File: src/rtl/sr_register_bank_pkg.sv
// Shared encodings for sr_register_bank: shift/load mode values and set/clear conflict policies.
package sr_register_bank_pkg;

  typedef enum logic [1:0] {
    MODE_HOLD = 2'b00,
    MODE_LOAD = 2'b01,
    MODE_SHL  = 2'b10,
    MODE_SHR  = 2'b11
  } srMode_e;

  localparam logic [1:0] CONF_HOLD   = 2'd0;
  localparam logic [1:0] CONF_SET    = 2'd1;
  localparam logic [1:0] CONF_CLR    = 2'd2;
  localparam logic [1:0] CONF_TOGGLE = 2'd3;

  // Out-of-range policy values fall back to hold.
  function automatic logic [1:0] normConflict(input int policy);
    logic [1:0] res;
    if ((policy >= 0) && (policy <= 3)) begin
      res = policy[1:0];
    end else begin
      res = CONF_HOLD;
    end
    return res;
  endfunction

endpackage

File: src/rtl/sr_register_bank_bit_resolve.sv
// Per-bit set/clear override of the mode-selected base bit; purely combinational.
module sr_bit_resolve
  import sr_register_bank_pkg::*;
#(
  parameter int CONFLICT = 0
) (
  input  logic baseBit,
  input  logic qBit,
  input  logic setBit,
  input  logic clrBit,
  output logic resBit
);

  localparam logic [1:0] POLICY = normConflict(CONFLICT);

  logic resBit_s;

  // Resolve overrides; a set/clear conflict looks at the current q bit, not the base.
  always_comb begin
    resBit_s = baseBit;
    case ({setBit, clrBit})
      2'b10: resBit_s = 1'b1;
      2'b01: resBit_s = 1'b0;
      2'b11: begin
        case (POLICY)
          CONF_HOLD:   resBit_s = qBit;
          CONF_SET:    resBit_s = 1'b1;
          CONF_CLR:    resBit_s = 1'b0;
          CONF_TOGGLE: resBit_s = ~qBit;
          default:     resBit_s = qBit;
        endcase
      end
      2'b00:   resBit_s = baseBit;
      default: resBit_s = baseBit;
    endcase
  end

  assign resBit = resBit_s;

endmodule

File: src/rtl/sr_register_bank.sv
// Clocked WIDTH-bit set/clear register with load and shift modes.
// Optional registered parity output enabled by SR_REGISTER_BANK_PARITY_EN.
module sr_register_bank
  import sr_register_bank_pkg::*;
#(
  parameter int               WIDTH     = 4,
  parameter int               CONFLICT  = 0,
  parameter logic [WIDTH-1:0] RESET_VAL = {WIDTH{1'b0}}
) (
  input  logic             clk,
  input  logic             rst_n,
  input  logic             en,
  input  logic [1:0]       mode,
  input  logic [WIDTH-1:0] d,
  input  logic             ser_in,
  input  logic [WIDTH-1:0] set,
  input  logic [WIDTH-1:0] clr,
  output logic [WIDTH-1:0] q,
  output logic [WIDTH-1:0] q_n,
  output logic             ser_out,
`ifdef SR_REGISTER_BANK_PARITY_EN
  output logic             parity,
`endif
  output logic             changed
);

  logic [WIDTH-1:0] q_r;
  logic [WIDTH-1:0] baseQ_s;
  logic [WIDTH-1:0] resolvedQ_s;
  logic [WIDTH-1:0] nextQ_s;
  logic             changed_r;
  logic             serOut_s;

  // Stage 1: base value chosen by mode; shifts fill only from ser_in.
  always_comb begin
    baseQ_s = q_r;
    case (mode)
      MODE_HOLD: baseQ_s = q_r;
      MODE_LOAD: baseQ_s = d;
      MODE_SHL:  baseQ_s = {q_r[WIDTH-2:0], ser_in};
      MODE_SHR:  baseQ_s = {ser_in, q_r[WIDTH-1:1]};
      default:   baseQ_s = q_r;
    endcase
  end

  for (genvar gi = 0; gi < WIDTH; gi++) begin : gBit
    sr_bit_resolve #(.CONFLICT(CONFLICT)) uResolve (
      .baseBit(baseQ_s[gi]),
      .qBit   (q_r[gi]),
      .setBit (set[gi]),
      .clrBit (clr[gi]),
      .resBit (resolvedQ_s[gi])
    );
  end

  // Disabled updates keep q as is.
  always_comb begin
    if (en) begin
      nextQ_s = resolvedQ_s;
    end else begin
      nextQ_s = q_r;
    end
  end

  // Register state; reset overrides any pending update.
  always_ff @(posedge clk) begin
    if (!rst_n) begin
      q_r       <= RESET_VAL;
      changed_r <= 1'b0;
    end else begin
      q_r       <= nextQ_s;
      changed_r <= (nextQ_s != q_r);
    end
  end

  // In shift-right the LSB leaves the register, otherwise the MSB.
  always_comb begin
    if (mode == MODE_SHR) begin
      serOut_s = q_r[0];
    end else begin
      serOut_s = q_r[WIDTH-1];
    end
  end

`ifdef SR_REGISTER_BANK_PARITY_EN
  logic parity_r;

  function automatic logic calcParity(input logic [WIDTH-1:0] v);
    return ^v;
  endfunction

  // Parity tracks the value q takes at the same edge.
  always_ff @(posedge clk) begin
    if (!rst_n) begin
      parity_r <= calcParity(RESET_VAL);
    end else begin
      parity_r <= calcParity(nextQ_s);
    end
  end

  assign parity = parity_r;
`endif

  assign q       = q_r;
  assign q_n     = ~q_r;
  assign ser_out = serOut_s;
  assign changed = changed_r;

endmodule

File: config.mk
export PLATFORM = ihp-sg13g2
export DESIGN_NAME = sr_register_bank
export DESIGN_NICKNAME = d
export VERILOG_FILES = /design/src/rtl/sr_register_bank_pkg.sv /design/src/rtl/sr_register_bank_bit_resolve.sv /design/src/rtl/sr_register_bank.sv
export SDC_FILE = /design/constraint.sdc
export NUM_CORES = 1
export LEC_CHECK = 0
export BUFFER_PORTS_ARGS = -buffer_cell sg13g2_buf_2
export CAP_MARGIN = 20
export CORE_UTILIZATION = 25
export DETAILED_ROUTE_END_ITERATION = 7
export GPL_TIMING_DRIVEN = 1
export SYNTH_ARGS = -nofsm -noshare
export SYNTH_HDL_FRONTEND = slang
export SYNTH_SLANG_ARGS = --single-unit
File: constraint.sdc
create_clock -name clk -period 1.7 [get_ports clk]
set_clock_uncertainty 0.05 [all_clocks]
set_input_delay 0.34 -clock clk [delete_from_list [all_inputs] [get_ports clk]]
set_output_delay 0.34 -clock clk [all_outputs]
set_load 0.005 [all_outputs]
==> summary.md, run 1 <==
| Metric | Value |
|---|---|
| GR Overflow Total | 0 |
| # diodes | 0 |
| Avg WL per Cell | 22.8 um |
| Root Driver | buf_2 |
| Max-fanout violation count | 0 |
| Die Span Y | 101 um |
| Routability cong. | 0.493 |
| Clock transition at path regs | 0.04 ns |
| TritonCTS clock tree | built |
| Required @ worst endpoint | 1.31 ns |
| Hold Path Depth | 3 |
| Residual DRC | 0 |
| Skew-Pair Late Insertion Delay | 0.15 ns |
| Worst slew margin | 0.939 |
| CTS buffer count | 3 |
| Syn Inst Count | 93 |
| Vias per std cell | 5.55 |
| WL final | 2.83 mm |
| Setup violators final | 0 |
| Largest fanout on the critical path | 6 |
| Crit path kind | input pin to output port |
| Die width | 101 um |
| Vias in the first global route | 699 |
| F_max | 0.781 GHz |
| Hold Vio Cnt, Final | 0 |
| FF+latch count, synth | 5 |
| H-tree Lvls | 1 |
| CTS sink cnt | 5 |
| Die area | 10200 um2 |
| Post-CTS Setup Bufs | 0 |
| Sequential-to-total area share from yosys stat | 0.225 |
| Fill cells | 299 |
| Fin util | 0.319 |
| HP Class | input pin to flip-flop |
| Synth Area per Inst | 11.7 um2 |
| Metal2 Wirelength | 1.64 mm |
| Overall power | 0.333 mW |
| Pin count of the biggest net entering global routing | 9 |
| Antenna Nets Post-Route | 0 |
| Total track usage | 0.0413 |
| Num rows | 17 |
| Global-route wire length before repair | 4.62 mm |
| Nets | 143 |
| IO buf count | 27 |
| Status | completed |
| Crit. End Element | output port |
| Vias | 688 |
| N_taps | 0 |
| Share of cells above drive strength 1 | 0.258 |
| Warnings from Yosys | 1 |
| Power Dens Cells | 249 nW/um2 |
| CTS max path bufs | 2 |
| Worst-Margin Slew | 0.154 ns |
| RSZ-0062 raised after global routing | no |
| CP Data Arrival Time | 0.89 ns |
| Final cycle utilization of the critical path | 0.753 |
| Post-CTS resize count | 0 |
| Reg2Reg Depth | 5 |
| Initial drt markers | 31 |
| Critical path launch point type | input pin |
| 1st-pass router iterations | 4 |
| Leak | 180 nW |
| Initial antenna violation count | 0 |
| Initial Utilization | 0.259 |
| MaxCap Viol Count | 0 |
| Routed length on Metal4 | 84 um |
| CORE AREA | 4190 um2 |
| Post-layout min period | 1.28 ns |
| Dpl cell area | 1310 um2 |
| Area Overhead vs Synth | 23.2% |
| Final slew viol count | 0 |
| Final Cell Area | 1340 um2 |
| I/O pin cnt | 28 |
| Worst vdd ir | 0.000500 V |
| Post-DP HPWL | 2.42 mm |
| WL Metal3 | 1.10 mm |
| Cell area after synthesis | 1090 um2 |
| Cts hold-fix bufs | 0 |
| Distinct cell type count after synthesis | 27 |
| Final setup TNS | 0 ns |
==> worst max-delay path, cell delays in order <==
cell and delay, ns:
buf_2 0.08, buf_1 0.16, nand2_1 0.11, o21ai_1 0.10, buf_2 0.10
==> sequential cells by signal (all words and copies together) (netlist names) <==
| register | flops |
|---|---|
| q | 4 |
| changed | 1 |
==> final timing paths <==
| path | start | slack, ns | to |
|---|---|---|---|
| worst max-delay path | mode[1] | 0.42 | ser_out |
| worst min-delay path | rst_n | 0.30 | changed |
| worst max register to register | q[1] | 0.63 | changed |
| worst min register to register | q[2] | 0.33 | q[2] |
==> cell families (layout without fill, tap and decap cells) <==
kind of cell,count (synthesis),in the layout,synth area share
other cells,1,5,0.00668
compound gates,27,27,0.247
buf+inv,19,46,0.130
flops,5,5,0.225
simple gates,37,37,0.324
mux,4,4,0.0668
==> power breakdown <==
group	internal, mW	switching [mW]
sequential	0.168	0.00578
combinational	0.0437	0.0465
clock	0.0364	0.0325
==> cells in the final DEF, fill, tap and decap left out <==
cell and n:
nand2_1 5, and4_1 2, a221oi_1 2, buf_2 30
a21oi_1 9, a21o_1 2, nand2b_1 3, nor3_2 1
inv_1 13, or2_1 1, o21ai_1 13, tiehi 5
and3_1 1, a21oi_2 1, buf_1 3, nor4_1 2
dfrbpq_1 5, nor3_1 3, mux2_1 4, nand3_1 2
nor2_1 9, or3_1 3, or4_1 1, nor2b_1 3
and2_1 1
==> layout make-up <==
cell class / count / area [um2] / area share
tie: 5 / 36.3 / 0.0271
sequential: 5 / 245 / 0.183
clock buffer: 3 / 27.2 / 0.0203
multi-input combinational: 68 / 693 / 0.518
inverter: 12 / 65.3 / 0.0488
clock inverter: 1 / 5.44 / 0.00407
timing repair buffer: 30 / 267 / 0.199
==> per-stage QoR <==
| step | instances | hold slack [ns] | setup WS (ns) |
|---|---|---|---|
| floorplan | 97 | 0.266 | 0.533 |
| global placement | 120 | 0.309 | 0.374 |
| detailed placement | 120 | 0.326 | 0.318 |
| CTS | 124 | 0.293 | 0.413 |
| global route | 124 | 0.288 | 0.369 |
| finish | 124 | 0.299 | 0.419 |
==> synth_stat cells (all sizes together) <==
library cell / number / area share
nor2b: 3 / 0.025
and3: 1 / 0.012
dfrbpq: 5 / 0.23
nand2b: 3 / 0.025
or2: 1 / 0.0083
nor2: 9 / 0.060
a21oi: 10 / 0.088
and2: 1 / 0.0083
buf: 7 / 0.070
nor4: 2 / 0.020
o21ai: 13 / 0.11
and4: 2 / 0.027
tiehi: 1 / 0.0067
nor3: 4 / 0.040
or3: 3 / 0.035
a21o: 2 / 0.023
nand2: 5 / 0.033
nand3: 2 / 0.017
inv: 12 / 0.060
mux2: 4 / 0.067
a221oi: 2 / 0.027
or4: 1 / 0.013
==> per-layer routing <==
metal,part of all wire,GRT usage,vias to the layer above
Metal5,0,0,-
Metal4,0.030,0.00378,0
Metal3,0.39,0.0543,17
Metal2,0.58,0.117,295
Metal1,-,-,376
No activity file was read; power rests on OpenSTA's default activity.
==> inputs of run 2 (changes only) <==
==> constraint.sdc (replaced) <==
create_clock -name clk -period 1.2 [get_ports clk]
set_clock_uncertainty 0.05 [all_clocks]
set_input_delay 0.24 -clock clk [delete_from_list [all_inputs] [get_ports clk]]
set_output_delay 0.24 -clock clk [all_outputs]
set_load 0.005 [all_outputs]
==> summary.md, run 2 (synthesized netlist as in run 1, its figures left out) <==
| Metric | Value |
|---|---|
| Status | completed (unchanged) |
| Total track usage | 0.0408 (was 0.0413) |
| Final setup TNS | 0 ns (unchanged) |
| Root Driver | buf_2 (unchanged) |
| CTS buffer count | 3 (unchanged) |
| Post-DP HPWL | 2.48 mm (was 2.42 mm) |
| Fin cells | 127 (was 124) |
| HP Class | input pin to flip-flop (unchanged) |
| Slowest stage delay, CP | 0.17 ns (was 0.16 ns) |
| IO buf count | 27 (unchanged) |
| Number of flip-flops under the largest register name | 4 (unchanged) |
| Post-layout min period | 1.10 ns |
| P_int | 0.353 mW (was 0.248 mW) |
| Critical path launch point type | input pin (unchanged) |
| Crit path kind | input pin to output port (unchanged) |
| # diodes | 0 (unchanged) |
| Die Span Y | 101 um (unchanged) |
| WP buf/inv | 3 (unchanged) |
| Worst slew margin | 0.938 (was 0.939) |
| GR Overflow Total | 0 (unchanged) |
| Worst hold start | rst_n (unchanged) |
| Vias in the first global route | 723 (was 699) |
| Required @ worst endpoint | 0.91 ns (was 1.31 ns) |
| Initial Utilization | 0.259 (unchanged) |
| Slowest CP cell | buf_1 (unchanged) |
| Worst-path cell chain | buf_2, buf_1, nand2_1, o21ai_1, buf_2 (unchanged) |
| Initial antenna violation count | 0 (unchanged) |
| CP Data Arrival Time | 0.81 ns (was 0.89 ns) |
| Critical R2R Launch | q[3] (was q[1]) |
| Worst vdd ir | 0.00153 V (was 0.000500 V) |
| N_taps | 0 (unchanged) |
| Crit path max-delay family | buffers and inverters (unchanged) |
| Residual DRC | 0 (unchanged) |
| Die area | 10200 um2 (unchanged) |
| Crit. End Element | output port (unchanged) |
| Post-CTS Setup Bufs | 0 (unchanged) |
| Hold Vio Cnt, Final | 0 (unchanged) |
| CTS sink cnt | 5 (unchanged) |
| Skew-Pair Late Insertion Delay | 0.15 ns (about the same) |
| H-tree Lvls | 1 (unchanged) |
| Largest fanout on the critical path | 8 (was 6) |
| 1st-pass router iterations | 4 (unchanged) |
| Vias | 737 (was 688) |
| Nets | 146 (was 143) |
| Die width | 101 um (unchanged) |
| Clock transition at path regs | 0.04 ns (about the same) |
| Initial drt markers | 81 (was 31) |
| Worst-Margin Slew | 0.154 ns (about the same) |
| Setup violators final | 0 (unchanged) |
| Final cycle utilization of the critical path | 0.914 |
| Commonest cells after routing, fill and taps aside | 31 x buf_2, 13 x inv_1, 13 x o21ai_1, 9 x nor2_1, 9 x a21oi_1 (was 30 x buf_2, 13 x inv_1, 13 x o21ai_1, 9 x nor2_1, 9 x a21oi_1) |
| Final slew viol count | 0 (unchanged) |
| Antenna Nets Post-Route | 0 (unchanged) |
| Crit path top cell by count | buf_2 (unchanged) |
| Commonest non-fill, non-tap cell in the layout | buf_2 (unchanged) |
| Psw | 0.122 mW (was 0.0847 mW) |
| RSZ-0062 raised after global routing | no (unchanged) |
| WL final | 2.94 mm (was 2.83 mm) |
| Share of cells above drive strength 1 | 0.260 (was 0.258) |
| Global-route wire length before repair | 4.69 mm (was 4.62 mm) |
| Fill cells | 313 (was 299) |
| Leak | 178 nW (was 180 nW) |
| TritonCTS clock tree | built (unchanged) |
| CORE AREA | 4190 um2 (unchanged) |
| Cts hold-fix bufs | 0 (unchanged) |
| Number of instances in the placed design | 124 (was 120) |
| Pin count of the biggest net entering global routing | 8 (was 9) |
| Area Overhead vs Synth | 25.4% (was 23.2%) |
| CTS max path bufs | 2 (unchanged) |
| Avg WL per Cell | 23.2 um (was 22.8 um) |
| CP Launch Point | mode[0] (was mode[1]) |
| Num rows | 17 (unchanged) |
| Vias per std cell | 5.80 (was 5.55) |
| F_max | 0.912 GHz |
| Hold_ws | 0.202 ns (was 0.299 ns) |
| Power Dens Cells | 349 nW/um2 (was 249 nW/um2) |
| MaxCap Viol Count | 0 (unchanged) |
| Seq pwr share | 0.516 (was 0.522) |
| I/O pin cnt | 28 (unchanged) |
| Max-fanout violation count | 0 (unchanged) |
| Clock power frac | 0.207 (about the same) |
| Post-CTS resize count | 0 (unchanged) |
| Combinational share of power | 0.277 (was 0.271) |
| Sw Ratio | 0.257 (was 0.255) |
| Routability cong. | 0.493 (about the same) |
## run 2: cell types whose count changed in the layout (fill, tap and decap cells not counted), sizes merged
cell	before	now
buf	33	36
## run 2: metrics by stage
step / setup slack (ns) / area [um2] / util / power (mW)
floorplan: 0.133 / 1120 / - / 0.326
global placement: 0.0534 / 1340 / 0.319 / 0.378
detailed placement: 0.0153 / 1340 / 0.319 / 0.380
CTS: 0.0308 / 1370 / 0.327 / 0.479
global route: 0.0287 / 1360 / 0.325 / 0.504
finish: 0.104 / 1360 / 0.325 / 0.475
## run 2: area by class of cell
| class | instances | area, um2 | area share |
|---|---|---|---|
| multi-input cells | 68 | 693 | 0.509 |
| tie cells | 5 | 36.3 | 0.0266 |
| clock inverters | 1 | 5.44 | 0.00399 |
| inverters | 12 | 65.3 | 0.0479 |
| repair buffers | 33 | 290 | 0.213 |
| clock buffers | 3 | 27.2 | 0.0200 |
| flip-flops and latches | 5 | 245 | 0.180 |
## run 2: worst reg2reg max path, stage by stage, from the launching register on
cell	delay, ns
dfrbpq_1	0.24
mux2_1	0.13
a21oi_2	0.07
a221oi_1	0.15
and4_1	0.19
a21oi_1	0.06
## run 2: final timing paths
check | end | slack [ns] | cells past startpoint
max | ser_out | 0.10 | 5
min | changed | 0.20 | 3
max reg2reg | changed | 0.19 | 5
min reg2reg | q[0] | 0.34 | 2
## run 2: metal layers
metal | global-route usage | wire (um) | up-vias
Metal1 | - | - | 383
Metal3 | 0.0574 | 1200 | 37
Metal4 | 0 | 123 | 0
Metal5 | 0 | 0 | -
Metal2 | 0.114 | 1620 | 317
## run 2: power groups by stage
stage,Combinational [mW],Clock [mW],Sequential (mW)
floorplan,0.0798,0,0.246
global route,0.147,0.110,0.246
detailed placement,0.131,0,0.248
global placement,0.130,0,0.248
finish,0.132,0.0986,0.245
CTS,0.132,0.102,0.245
